**src/rtl/if_fetch_unit.sv**
```systemverilog
// if_fetch_unit
//   Instruction fetch port that sits directly after the PC generator. It accepts
//   one fetch PC at a time and issues one doubleword-aligned read for it. It then
//   selects the 32-bit word that the PC addresses and queues {pc, inst} in a small
//   FIFO. The decode stage drains that FIFO with valid/ready.
//
//   Only one memory transaction is outstanding at a time. A flush empties the FIFO.
//   It also cancels an ungranted request. If the request was already granted, the
//   response is still waited for and then discarded.
//
// Optional feature macro: IF_FETCH_MISALIGN_CHK_EN
//   When it is defined, a PC with pc[1:0]!=0 is not fetched. Instead a NOP
//   (32'h0000_0013) is queued with inst_misalign_o=1 on the following edge.
//
// Ports
//   clk, rst                 clock, synchronous active-high reset
//   pc_i/pc_valid_i/pc_ready_o   fetch PC handshake
//   flush_i                  discard queued and in-flight fetches
//   mem_req_o/mem_addr_o/mem_gnt_i          read request (held until granted)
//   mem_rvalid_i/mem_rdata_i                read response (64-bit, little-endian)
//   inst_valid_o/inst_ready_i/inst_o/inst_pc_o   decode-side queue head
//   inst_misalign_o          (macro only) head entry was a misaligned PC
module if_fetch_unit #(
  parameter int FIFO_DEPTH = 2
) (
  input  logic        clk,
  input  logic        rst,
  input  logic [63:0] pc_i,
  input  logic        pc_valid_i,
  output logic        pc_ready_o,
  input  logic        flush_i,
  output logic        mem_req_o,
  output logic [63:0] mem_addr_o,
  input  logic        mem_gnt_i,
  input  logic        mem_rvalid_i,
  input  logic [63:0] mem_rdata_i,
  output logic        inst_valid_o,
  input  logic        inst_ready_i,
  output logic [31:0] inst_o,
  output logic [63:0] inst_pc_o
`ifdef IF_FETCH_MISALIGN_CHK_EN
  ,
  output logic        inst_misalign_o
`endif
);

  localparam int PW = $clog2(FIFO_DEPTH);
  localparam int CW = $clog2(FIFO_DEPTH + 1);

  typedef enum logic [2:0] {IDLE, REQ, WAIT, DRAIN, MIS} state_t;

  state_t          state, state_nxt;
  logic [63:0]     pc_q;
  logic [CW-1:0]   count;
  logic [PW-1:0]   head, tail;
  logic [63:0]     q_pc   [FIFO_DEPTH];
  logic [31:0]     q_inst [FIFO_DEPTH];

  logic            accept, push, pop, mis_acc;
  logic [31:0]     push_inst;

  // The space check is made at accept. Only one fetch can be in flight, so a
  // push never finds the FIFO full.
  assign pc_ready_o = !rst && (state == IDLE) && !flush_i && (count < CW'(FIFO_DEPTH));
  assign accept     = pc_ready_o && pc_valid_i;
  assign pop        = inst_valid_o && inst_ready_i && !flush_i;

`ifdef IF_FETCH_MISALIGN_CHK_EN
  logic q_mis [FIFO_DEPTH];
  logic push_mis;
  assign mis_acc = (pc_i[1:0] != 2'b00);
`else
  assign mis_acc = 1'b0;
`endif

  always_comb begin
    state_nxt = state;
    push      = 1'b0;
    push_inst = pc_q[2] ? mem_rdata_i[63:32] : mem_rdata_i[31:0];
`ifdef IF_FETCH_MISALIGN_CHK_EN
    push_mis  = 1'b0;
`endif
    case (state)
      IDLE:  if (accept) state_nxt = mis_acc ? MIS : REQ;
      REQ: begin
        // A granted request cannot be withdrawn, so a flush together with a
        // grant still has to absorb the response.
        if (mem_gnt_i)    state_nxt = flush_i ? DRAIN : WAIT;
        else if (flush_i) state_nxt = IDLE;
      end
      WAIT: begin
        if (mem_rvalid_i) begin
          push      = !flush_i;
          state_nxt = IDLE;
        end else if (flush_i) begin
          state_nxt = DRAIN;
        end
      end
      DRAIN: if (mem_rvalid_i) state_nxt = IDLE;
`ifdef IF_FETCH_MISALIGN_CHK_EN
      MIS: begin
        push      = !flush_i;
        push_inst = 32'h0000_0013;
        push_mis  = 1'b1;
        state_nxt = IDLE;
      end
`endif
      default: state_nxt = IDLE;
    endcase
  end

  always_ff @(posedge clk) begin
    if (rst) begin
      state <= IDLE;
      pc_q  <= '0;
      count <= '0;
      head  <= '0;
      tail  <= '0;
    end else begin
      state <= state_nxt;
      if (accept) pc_q <= pc_i;
      if (flush_i) begin
        count <= '0;
        head  <= '0;
        tail  <= '0;
      end else begin
        // FIFO_DEPTH is a power of two, so the pointers wrap naturally.
        if (push) tail <= tail + 1'b1;
        if (pop)  head <= head + 1'b1;
        count <= count + CW'(push) - CW'(pop);
      end
    end
  end

  // The storage needs no reset. The outputs are masked with inst_valid_o.
  always_ff @(posedge clk) begin
    if (push) begin
      q_pc[tail]   <= pc_q;
      q_inst[tail] <= push_inst;
`ifdef IF_FETCH_MISALIGN_CHK_EN
      q_mis[tail]  <= push_mis;
`endif
    end
  end

  assign mem_req_o    = (state == REQ);
  assign mem_addr_o   = {pc_q[63:3], 3'b000};
  assign inst_valid_o = (count != '0);
  assign inst_o       = inst_valid_o ? q_inst[head] : 32'h0;
  assign inst_pc_o    = inst_valid_o ? q_pc[head]   : 64'h0;
`ifdef IF_FETCH_MISALIGN_CHK_EN
  assign inst_misalign_o = inst_valid_o ? q_mis[head] : 1'b0;
`endif

endmodule

```
**config.mk**
```make
export PLATFORM = ihp-sg13g2
export DESIGN_NAME = if_fetch_unit
export DESIGN_NICKNAME = d
export VERILOG_FILES = /design/src/rtl/if_fetch_unit.sv
export SDC_FILE = /design/constraint.sdc
export NUM_CORES = 1
export LEC_CHECK = 0
export BUFFER_PORTS_ARGS = -buffer_cell sg13g2_buf_1
export CAP_MARGIN = 20
export CORE_ASPECT_RATIO = 1.4
export CORE_MARGIN = 22
export CORE_UTILIZATION = 35
export CTS_CLUSTER_SIZE = 5
export DETAILED_ROUTE_END_ITERATION = 7
export SYNTH_ARGS = -nofsm -noshare
export SYNTH_HDL_FRONTEND = slang
export SYNTH_SLANG_ARGS = --single-unit
```
**constraint.sdc**
```tcl
create_clock -name clk -period 1.15 [get_ports clk]
set_clock_uncertainty 0.15 [all_clocks]
set_input_delay 0 -clock clk [delete_from_list [all_inputs] [get_ports clk]]
set_output_delay 0 -clock clk [all_outputs]
set_load 0.03 [all_outputs]
```
==> out/summary.md, run 1 <==
• **status** finished, violations left
• **violated checks** negative hold slack, negative setup slack
• **Vias/cell** 5.34
• **cell taking the most area after synthesis** sg13g2_dfrbpq_1
• **sort of element at the end of the critical path** output port
• **most numerous cell on the critical path** sg13g2_buf_16
• **WHS Path Cells** 5
• **crit path cell chain** buf_16 > buf_16 > buf_16 > buf_8 > nand2b_1 > a21oi_2 > buf_8
• **worst min-delay path class** in -> reg
• **Synth Area per Inst** 21.2 um^2
• **total of warnings raised by yosys** 1
• **required time at the worst-slack endpoint** 1000 ps
• **layout overhead on the synthesized area** 64.2%
• **commonest non-fill, non-tap cell in the layout** sg13g2_mux2_1
• **part of the Yosys area used for sequential elements** 55.6%
• **final critical delay including setup and external delays** 1310 ps
• **overall power of the completed layout** 26.8 mW
• **Num CTS Buffers** 62
• **total congestion overflow** 0
• **Root Driver** sg13g2_buf_16
• **stage delay of the slowest cell on the critical path** 210 ps
• **TritonCTS clock tree** done
• **Cell Area, Synth** 0.0232 mm^2
• **leakage power** 2190 nW
• **Fin. Hold Viols** 1
• **length in cells of the worst reg-to-reg path** 7
• **cells taking the most area after synthesis** sg13g2_dfrbpq_1 (56%), sg13g2_mux2_1 (22%), sg13g2_a21oi_1 (3.9%)
• **ANT cells** 0
• **final worst setup slack** -157 ps
• **number of buffers on the longest clock path** 3
• **share of cells above drive strength 1** 22.4%
• **endpoints failing setup** 350
• **per-cell routed wire length** 31.0 um
• **top flip-flop cell by instance count after synthesis** sg13g2_dfrbpq_1
• **data arrival at the endpoint of the critical path** 1160 ps
• **worst hold slack** -11.7 ps
• **clock transition at the registers of the reported paths** 20 ps
• **Post-Synthesis Cells** 1095
• **Initial Util** 35.3%
• **maximum resistive drop on vdd** 9.51 mV
• **highest clock rate** 765 MHz
• **routed wire length** 59300 um
• **crit-path max FO** 8
• **initial antenna violation count** 0
• **unrepaired setup endpoints after global routing** yes
• **number of max-fanout violations in the final report** 0
• **pwr/cell area** 703 mW/mm^2
• **drt pass-1 iters** 4
• **via count** 10200
• **worst setup path category** reg -> out
• **clock sink count** 263
• **cell row count** 80
• **area inside the core boundary** 0.0658 mm^2
• **worst-skew pair later-pin latency** 280 ps
• **gpl congestion** 0.600
• **family with the most delay on the worst path** buffers and inverters
• **post-synthesis cell type count** 33
• **hpwl dp** 38600 um
• **count of filler cells inserted in the layout** 3055
• **net count reported at finish** 2041
• **number of synthesized register bits** 263
• **Bufs and invs on worst path** 5
• **vias in the first global route** 10700
• **cts hold-fix bufs** 134
• **antenna-violating nets left** 0
• **global-route wire length before repair** 83600 um
• **Die Y** 349 um
• **DRC violations left** 0
• **count of cell instances traversed by the critical path** 7
• **count of max-cap constraint violations** 0
• **width of the die** 262 um
• **Iter 0 DRT Violations** 590
• **transition at the pin with the smallest max-transition slack** 197 ps
• **area fraction of the dominant cell type after synthesis** 55.6%
• **number of max-slew violations in the final report** 0
• **leading cell types in the layout, fill and taps excluded** sg13g2_mux2_1 (282), sg13g2_tiehi (263), sg13g2_dfrbpq_1 (260)
• **tap cell count** 0
• **largest net degree at the start of global routing** 9
• **Top-Level Pins** 298
• **Slew Limit Headroom** 92.1%
• **gr usage total** 8.08%
• **CP Launch Type** flop
• **Critical Path Slowest Stage Cell** sg13g2_dfrbpq_2
• **Final Cycle Share** 114%
• **area of the die** 0.0912 mm^2
• **maximum level of the CTS H-tree** 3
• **quantity of I/O buffers inserted on ports** 294
==> cell usage after synthesis, drive strengths merged, types with 2 or more instances <==
cell / number
nor2b: 73
dfrbpq: 263
nand3b: 2
nor4: 2
nand2: 97
nor2: 8
xor2: 2
inv: 4
mux2: 288
buf: 144
nor3: 2
nand2b: 97
or2: 2
o21ai: 2
a21oi: 99
==> flip-flops by register name, indices dropped and copies added, names as in the netlist, named ones only <==
signal	count
q_pc	128
pc_q	64
q_inst	64
count	2
state	2
head	1
tail	1
==> where the power goes <==
group          switching (mW)  internal [mW]
logic                   0.784          0.999
clock network            3.35           8.25
registers               0.255           13.1
total                    4.39           22.4
==> final cells by class <==
type	instances	area (um^2)	area share, %
Sequential cell	263	12900	33.8
Timing Repair Buffer	627	11000	28.9
Multi-Input combinational cell	682	9230	24.2
Clock buffer	71	2990	7.86
Tie cell	266	1930	5.07
Inverter	4	27.2	0.0715
Clock inverter	1	7.26	0.0191
==> timing repair <==
action                                  4_1_cts  5_1_grt
setup buffers                                29       20
pin swaps                                    59       21
resized for setup                           473      115
endpoints found under the setup margin      343      353
endpoints found under the hold margin       135        1
==> metal layers <==
layer   routed length, um  up-vias  track usage, %
Metal5                  0        -               0
Metal4               2250        0           0.261
Metal1                  -     5253               -
Metal3              24200      234            12.0
Metal2              32900     4734            21.1
==> per-stage QoR <==
stage	instance area, um^2	cells	utilization, %	setup WS, ps	TNS (ps)
global route	38100	1914	57.9	-247	-52820
finish	38100	1914	57.9	-157	-28780
floorplan	25100	1359	-	-67.7	-2820
detailed placement	27900	1664	42.5	-213	-21040
global placement	27900	1661	42.4	-153	-12430
CTS	36800	1898	56.0	-163	-27480
==> worst min-delay path, delay by kind of cell <==
family	cells	cell delay, ps
simple gates	2	150
buf+inv	2	120
compound gates	1	110
==> logic make-up after synthesis <==
logic type	synth area share, %
mux	22.6
simple gates	10.6
flops	55.6
buf+inv	6.92
compound gates	4.06
xor+xnor	0.188
other cells	0.0626
==> worst paths after layout <==
| path | slack, ps | startpoint | endpoint |
|---|---|---|---|
| setup reg to reg | -120 | state[0]$_SDFFE_PP0P_ | q_pc[0][4]$_DFFE_PP_ |
| hold / removal | -10 | pc_valid_i | state[0]$_SDFFE_PP0P_ |
| setup / recovery | -160 | flop | inst_o[19] |
| hold reg to reg | 160 | q_pc[1][58]$_DFFE_PP_ | q_pc[1][58]$_DFFE_PP_ |
No activity file was read; power rests on OpenSTA's default activity.
==> run 2: changes to the inputs <==
==> constraint.sdc (replaced) <==
create_clock -name clk -period 1.6 [get_ports clk]
set_clock_uncertainty 0.15 [all_clocks]
set_input_delay 0 -clock clk [delete_from_list [all_inputs] [get_ports clk]]
set_output_delay 0 -clock clk [all_outputs]
set_load 0.03 [all_outputs]
==> run 2 against run 1 <==
Net effect:
- the run now ends clean
- first-iteration DRC count shrank 46%
- worst setup slack improved by 200 ps
- clock power down 29%
- core utilization is 9.2 points lower
- combinational power is 39% lower
- via count is 8.7% lower
- largest cell class unchanged
- register-to-register slack better by 190 ps
- sequential power decreased by 28%
- design area fell by 16%
- highest routed layer unchanged
- routed wire length fell by 15%
- count of clock-buffer cells in the layout decreased by 6
- total power decreased by 29%
==> out/summary.md, run 2 (same netlist as run 1, synthesis figures left out) <==
• **pwr/cell area** 592 mW/mm^2, was 703 mW/mm^2
• **via count** 9332, was 10200
• **antenna-violating nets left** 0, unchanged
• **maximum level of the CTS H-tree** 3, unchanged
• **data arrival at the endpoint of the critical path** 1570 ps, was 1160 ps
• **hpwl dp** 38200 um, was 38600 um
• **Top Registers** q_pc x128, pc_q x64, q_inst x64, unchanged
• **quantity of I/O buffers inserted on ports** 294, unchanged
• **Metal3 wire length** 23200 um, was 24200 um
• **area inside the core boundary** 0.0658 mm^2, unchanged
• **Fin. Hold Viols** 0, was 1
• **register with the most flip-flops** q_pc, unchanged
• **Initial Util** 35.3%, unchanged
• **per-cell routed wire length** 27.4 um, was 31.0 um
• **sort of element at the end of the critical path** flop, was output port
• **vias in the first global route** 10000, was 10700
• **TritonCTS clock tree** done, unchanged
• **CP Launch Type** primary input, was flop
• **worst-skew pair later-pin latency** 280 ps, about the same
• **clock sink count** 263, unchanged
• **Slew Limit Headroom** 88.8%, was 92.1%
• **worst hold start** rst, was pc_valid_i
• **number of buffers on the longest clock path** 3, unchanged
• **count of max-cap constraint violations** 0, unchanged
• **layout overhead on the synthesized area** 38.1%, was 64.2%
• **required time at the worst-slack endpoint** 1610 ps, was 1000 ps
• **drt pass-1 iters** 4, unchanged
• **Die Y** 349 um, unchanged
• **tap cell count** 0, unchanged
• **highest clock rate** 641 MHz
• **gpl congestion** 0.589, was 0.600
• **commonest non-fill, non-tap cell in the layout** sg13g2_buf_1, was sg13g2_mux2_1
• **number of flip-flops in the largest register** 128, unchanged
• **leakage power** 2360 nW, was 2190 nW
• **final critical delay including setup and external delays** 1560 ps
• **maximum resistive drop on vdd** 7.73 mV, was 9.51 mV
• **reg-to-reg critical path startpoint** state[0]$_SDFFE_PP0P_, unchanged
• **routed wire length** 50400 um, was 59300 um
• **total congestion overflow** 0, unchanged
• **Top-Level Pins** 298, unchanged
• **setup tns final** 0 ps, was -28780 ps
• **endpoints failing setup** 0, was 350
• **Iter 0 DRT Violations** 320, was 590
• **number of max-slew violations in the final report** 0, unchanged
• **Final Cycle Share** 97.5%
• **Num CTS Buffers** 62, unchanged
• **cell row count** 80, unchanged
• **gr usage total** 7.25%, was 8.08%
• **post-route core utilization** 48.7%, was 57.9%
• **leading cell types in the layout, fill and taps excluded** sg13g2_buf_1 (386), sg13g2_mux2_1 (282), sg13g2_tiehi (263), was sg13g2_mux2_1 (282), sg13g2_tiehi (263), sg13g2_dfrbpq_1 (260)
• **initial antenna violation count** 1, was 0
• **area of the die** 0.0912 mm^2, unchanged
• **net count reported at finish** 1973, was 2041
• **flop-to-flop setup slack** 70 ps, was -120 ps
• **worst min-delay path class** in -> reg, unchanged
• **WHS Endpoint** state[1]$_SDFFE_PP0P_, was state[0]$_SDFFE_PP0P_
• **width of the die** 262 um, unchanged
• **ANT cells** 0, unchanged
• **number of max-fanout violations in the final report** 0, unchanged
• **crit-path max FO** 5, was 8
• **DRC violations left** 0, unchanged
• **Root Driver** sg13g2_buf_16, unchanged
• **largest net degree at the start of global routing** 9, unchanged
• **Metal2 routed wirelength after detailed routing** 26400 um, was 32900 um
• **transition at the pin with the smallest max-transition slack** 280 ps, was 197 ps
• **status** finished, final reports clean, was finished, violations left
• **worst setup path category** in -> reg, was reg -> out
• **share of cells above drive strength 1** 6.14%, was 22.4%
• **worst reg2reg endpoint** state[0]$_SDFFE_PP0P_, was q_pc[0][4]$_DFFE_PP_
• **length in cells of the worst reg-to-reg path** 5, was 7
• **clock transition at the registers of the reported paths** 20 ps, about the same
• **Vias/cell** 5.07, was 5.34
• **global-route wire length before repair** 75400 um, was 83600 um
• **WHS Path Cells** 3, was 5
• **DR WL Metal4** 820 um, was 2250 um
## run 2: cell types whose count changed in the layout (fill, tap and decap cells not counted), moves of 4 or more
cell and change:
sg13g2_buf_1 +134, sg13g2_nand2b_1 +4, sg13g2_buf_16 -80, sg13g2_nand2_1 +4, sg13g2_nand2b_2 -4, sg13g2_dlygate4sd3_1 +5, sg13g2_buf_8 -116, sg13g2_buf_2 -5
sg13g2_buf_4 -12, sg13g2_a21oi_2 -88, sg13g2_a21oi_1 +88, sg13g2_nand2_2 -4
## run 2: critical path, stage by stage
cell and delay, ps:
sg13g2_dlygate4sd3_1 350, sg13g2_buf_1 150, sg13g2_or2_2 130, sg13g2_a21oi_1 60, sg13g2_dlygate4sd3_1 390, sg13g2_nor3_1 90, sg13g2_dlygate4sd3_1 400
## run 2: final cells by class
type / instances / area (um^2)
Sequential cell: 263 / 12900
Multi-Input combinational cell: 682 / 8690
Clock buffer: 65 / 2950
Clock inverter: 1 / 7.26
Fill cell: 3597 / 33700
Tie cell: 266 / 1930
Inverter: 4 / 21.8
Timing Repair Buffer: 559 / 5520
## run 2: worst max-delay path by stage
stage,start,to,slack [ps],cells after the start
6_report,flush_i,state[0]$_SDFFE_PP0P_,40,7
5_1_grt,count[1]$_SDFF_PP0_,pc_q[63]$_SDFFE_PP0P_,-10,7
4_1_cts,pc_q[2]$_SDFFE_PP0P_,q_inst[1][8]$_DFFE_PP_,7,5
3_5_place_dp,state[0]$_SDFFE_PP0P_,q_inst[0][4]$_DFFE_PP_,100,5
3_3_place_gp,state[1]$_SDFFE_PP0P_,q_inst[0][5]$_DFFE_PP_,150,5
2_1_floorplan,state[0]$_SDFFE_PP0P_,q_inst[0][0]$_DFFE_PP_,370,7
## run 2: per-stage QoR
step / std cells / area, um^2 / worst slack, ps / hold WS, ps / total power, mW
after floorplan: 1359 / 25100 / 368 / -35.7 / 10.3
after global placement: 1632 / 26700 / 153 / 39.8 / 10.5
after detailed placement: 1632 / 26700 / 103 / 41.5 / 10.5
after CTS: 1837 / 31900 / 7.17 / 22.3 / 19.0
after global routing: 1840 / 32000 / -13.7 / 41.1 / 19.5
final: 1840 / 32000 / 40.2 / 3.76 / 19.0
## run 2: routing by layer
metal / part of all wire [%] / track usage, % / up-vias
Metal1: - / - / 5071
Metal2: 52 / 17.6 / 4156
Metal3: 46 / 11.9 / 105
Metal4: 1.6 / 0.0475 / 0
Metal5: 0 / 0 / -
## run 2: repair_timing
| item | in CTS | in global routing |
|---|---|---|
| hold endpoints to repair | 135 | 0 |
| pin swaps | 0 | 2 |
| gates resized for setup | 1 | 15 |
| hold buffers | 139 | 0 |
| setup buffers | 0 | 3 |
| setup endpoints to repair | 29 | 64 |
| gates cloned | 0 | 0 |
## run 2: power breakdown
part           internal (mW)  switching, mW
combinational          0.630          0.453
sequential              9.45          0.172
clock                   5.88           2.37
==> run 3: changes to the inputs <==
--- a/config.mk
+++ b/config.mk
@@ -9,7 +9,7 @@
 export CAP_MARGIN = 20
 export CORE_ASPECT_RATIO = 1.4
 export CORE_MARGIN = 22
-export CORE_UTILIZATION = 35
+export CORE_UTILIZATION = 40
 export CTS_CLUSTER_SIZE = 5
 export DETAILED_ROUTE_END_ITERATION = 7
 export SYNTH_ARGS = -nofsm -noshare
==> run 3 against run 2 <==
Net effect:
- count of clock-buffer cells in the layout unchanged
- final cell count up 0.43%
- total power down 0.19%
- combinational power about the same
- worst hold slack better by 130 ps
- critical path depth down 2
- die area down 11%
- critical endpoint is now q_inst[1][21]$_DFFE_PP_
- largest power group unchanged
==> out/summary.md, run 3 (same netlist as run 1, synthesis figures left out) <==
• **worst reg2reg endpoint** q_inst[1][21]$_DFFE_PP_, was state[0]$_SDFFE_PP0P_
• **count of filler cells inserted in the layout** 2930, was 3597
• **crit path cell chain** buf_8 > buf_2 > mux2_1 > dlygate4sd3_1 > mux2_1, was dlygate4sd3_1 > buf_1 > or2_2 > a21oi_1 > dlygate4sd3_1 > nor3_1 > dlygate4sd3_1
• **maximum level of the CTS H-tree** 3, unchanged
• **via count** 9272, was 9332
• **portion of total power attributed to the clock network** 43.4%, was 43.5%
• **routed wire length** 49400 um, was 50400 um
• **worst slack at placement** 129 ps, was 103 ps
• **stage delay of the slowest cell on the critical path** 410 ps, was 400 ps
• **area inside the core boundary** 0.0576 mm^2, was 0.0658 mm^2
• **crit-path max FO** 8, was 5
• **setup tns final** 0 ps, unchanged
• **per-cell routed wire length** 26.7 um, was 27.4 um
• **Reg power frac** 50.9%, was 50.7%
• **vias in the first global route** 10300, was 10000
• **number of buffers on the longest clock path** 3, unchanged
• **total placed instance area** 0.0269 mm^2, was 0.0267 mm^2
• **worst-skew pair later-pin latency** 270 ps, was 280 ps
• **total non-filler cell area in the finished layout** 0.0322 mm^2, was 0.0320 mm^2
• **count of max-cap constraint violations** 0, unchanged
• **Final Cycle Share** 94.1%, was 97.5%
• **total congestion overflow** 0, unchanged
• **layout overhead on the synthesized area** 38.7%, was 38.1%
• **Metal3 wire length** 22500 um, was 23200 um
• **CP Launch Type** flop, was primary input
• **Vias/cell** 5.02, was 5.07
• **area of the die** 0.0814 mm^2, was 0.0912 mm^2
• **net count reported at finish** 1981, was 1973
• **ANT cells** 0, unchanged
• **antenna-violating nets left** 0, unchanged
• **leakage power** 1850 nW, was 2360 nW
• **Net Sw Frac** 15.6%, was 15.8%
• **TritonCTS clock tree** done, unchanged
• **width of the die** 247 um, was 262 um
• **commonest non-fill, non-tap cell in the layout** sg13g2_buf_1, unchanged
• **Slew Limit Headroom** 90.2%, was 88.8%
• **FF+latch area** 0.0129 mm^2, about the same
• **Post-CTS Setup Inserts** 0, unchanged
• **required time at the worst-slack endpoint** 1600 ps, was 1610 ps
• **most numerous cell on the critical path** sg13g2_mux2_1, was sg13g2_dlygate4sd3_1
• **DR WL Metal4** 592 um, was 820 um
• **hpwl dp** 37800 um, was 38200 um
• **tap cell count** 0, unchanged
• **unrepaired setup endpoints after global routing** no
• **Top Registers** q_pc x128, pc_q x64, q_inst x64, unchanged
• **cell row count** 75, was 80
• **Top-Level Pins** 298, unchanged
• **number of flip-flops in the largest register** 128, unchanged
• **highest metal layer with signal wires** Metal5, was Metal4
• **gr usage total** 8.06%, was 7.25%
• **WHS Endpoint** pc_q[20]$_SDFFE_PP0P_, was state[1]$_SDFFE_PP0P_
• **gpl congestion** 0.599, was 0.589
• **Finished Layout Cells** 1848, was 1840
• **final critical delay including setup and external delays** 1500 ps, was 1560 ps
• **quantity of I/O buffers inserted on ports** 294, unchanged
• **initial antenna violation count** 0, was 1
• **drt pass-1 iters** 4, unchanged
• **number of max-fanout violations in the final report** 0, unchanged
• **length in cells of the worst reg-to-reg path** 5, unchanged
• **maximum resistive drop on vdd** 10.2 mV, was 7.73 mV
• **Net Switching** 2.95 mW, was 2.99 mW
• **leading cell types in the layout, fill and taps excluded** sg13g2_buf_1 (375), sg13g2_mux2_1 (282), sg13g2_tiehi (263), was sg13g2_buf_1 (386), sg13g2_mux2_1 (282), sg13g2_tiehi (263)
• **Fin. Hold Viols** 0, unchanged
• **largest net degree at the start of global routing** 9, unchanged
• **pwr/cell area** 588 mW/mm^2, was 592 mW/mm^2
• **area of the multi-input gates** 0.00869 mm^2, about the same
• **worst hold start** pc_i[20], was rst
• **Die Y** 329 um, was 349 um
• **reg-to-reg critical path startpoint** pc_q[2]$_SDFFE_PP0P_, was state[0]$_SDFFE_PP0P_
• **number of max-slew violations in the final report** 0, unchanged
• **internal power of the cells** 16.0 mW, about the same
• **status** finished, final reports clean, unchanged
• **Num CTS Buffers** 62, unchanged
• **endpoints failing setup** 0, unchanged
• **power share of the combinational group** 5.7%, about the same
• **highest clock rate** 665 MHz, was 641 MHz
• **worst min-delay path class** in -> reg, unchanged
• **clock transition at the registers of the reported paths** 20 ps, about the same
• **overall power of the completed layout** 18.9 mW, was 19.0 mW
• **worst setup path category** reg -> reg, was in -> reg
• **post-route core utilization** 55.9%, was 48.7%
• **global-route wire length before repair** 74800 um, was 75400 um
• **WHS Path Cells** 3, unchanged
• **Iter 0 DRT Violations** 315, was 320
• **Root Driver** sg13g2_buf_16, unchanged
• **data arrival at the endpoint of the critical path** 1500 ps, was 1570 ps
• **clock sink count** 263, unchanged
• **sort of element at the end of the critical path** flop, unchanged
• **flop-to-flop setup slack** 100 ps, was 70 ps
• **register with the most flip-flops** q_pc, unchanged
• **Initial Util** 40.3%, was 35.3%
• **transition at the pin with the smallest max-transition slack** 245 ps, was 280 ps
• **Metal2 routed wirelength after detailed routing** 26200 um, was 26400 um
• **Critical Path Slowest Stage Cell** sg13g2_dlygate4sd3_1, unchanged
• **final worst setup slack** 95.2 ps, was 40.2 ps
• **share of cells above drive strength 1** 6.98%, was 6.14%
• **worst hold slack** 133 ps, was 3.76 ps
• **Placed Cells incl. Taps** 1643, was 1632
• **DRC violations left** 0, unchanged
## run 3: critical path: cells and delay by family (launching register included)
kind	cells	cell delay, ps
flops	1	240
buf+inv	3	670
mux	2	320
## run 3: worst max-delay path by stage
stage | startpoint | endpoint | slack, ps | cells past startpoint
2_1_floorplan | state[0]$_SDFFE_PP0P_ | q_inst[0][0]$_DFFE_PP_ | 370 | 7
3_3_place_gp | state[0]$_SDFFE_PP0P_ | q_pc[0][10]$_DFFE_PP_ | 180 | 6
3_5_place_dp | state[0]$_SDFFE_PP0P_ | q_pc[0][15]$_DFFE_PP_ | 130 | 6
4_1_cts | flop | inst_pc_o[8] | 4 | 7
5_1_grt | flop | inst_o[29] | 4 | 6
6_report | pc_q[2]$_SDFFE_PP0P_ | q_inst[1][21]$_DFFE_PP_ | 100 | 5
## run 3: cell type report
| cell class | count | share of cell area (%) |
|---|---|---|
| clock inverter | 1 | 0.0226 |
| clock buffer | 65 | 9.17 |
| timing repair buffer | 567 | 17.7 |
| sequential | 263 | 40.1 |
| tie | 266 | 6.00 |
| inverter | 4 | 0.0677 |
| multi-input combinational | 682 | 27.0 |
## run 3: power by group through the flow
| stage | logic, mW | registers, mW | clock network, mW |
|---|---|---|---|
| floorplan | 0.671 | 9.61 | 0 |
| global placement | 0.819 | 9.68 | 0 |
| detailed placement | 0.832 | 9.69 | 0 |
| CTS | 1.07 | 9.62 | 8.29 |
| global route | 1.18 | 9.66 | 8.56 |
| finish | 1.08 | 9.62 | 8.22 |
## run 3: routing by layer
metal   track usage (%)  vias to the layer above
Metal1                -                     5110
Metal3             13.2                       65
Metal2             19.8                     4095
Metal5                0                        -
Metal4                0                        2
## run 3: what timing repair did
| item | in CTS | in global routing |
|---|---|---|
| resized for setup | 4 | 12 |
| hold buffers | 139 | 0 |
| hold endpoints to repair | 135 | 0 |
| setup endpoints to repair | 5 | 77 |
| cloned | 0 | 0 |
| pin swaps | 0 | 0 |
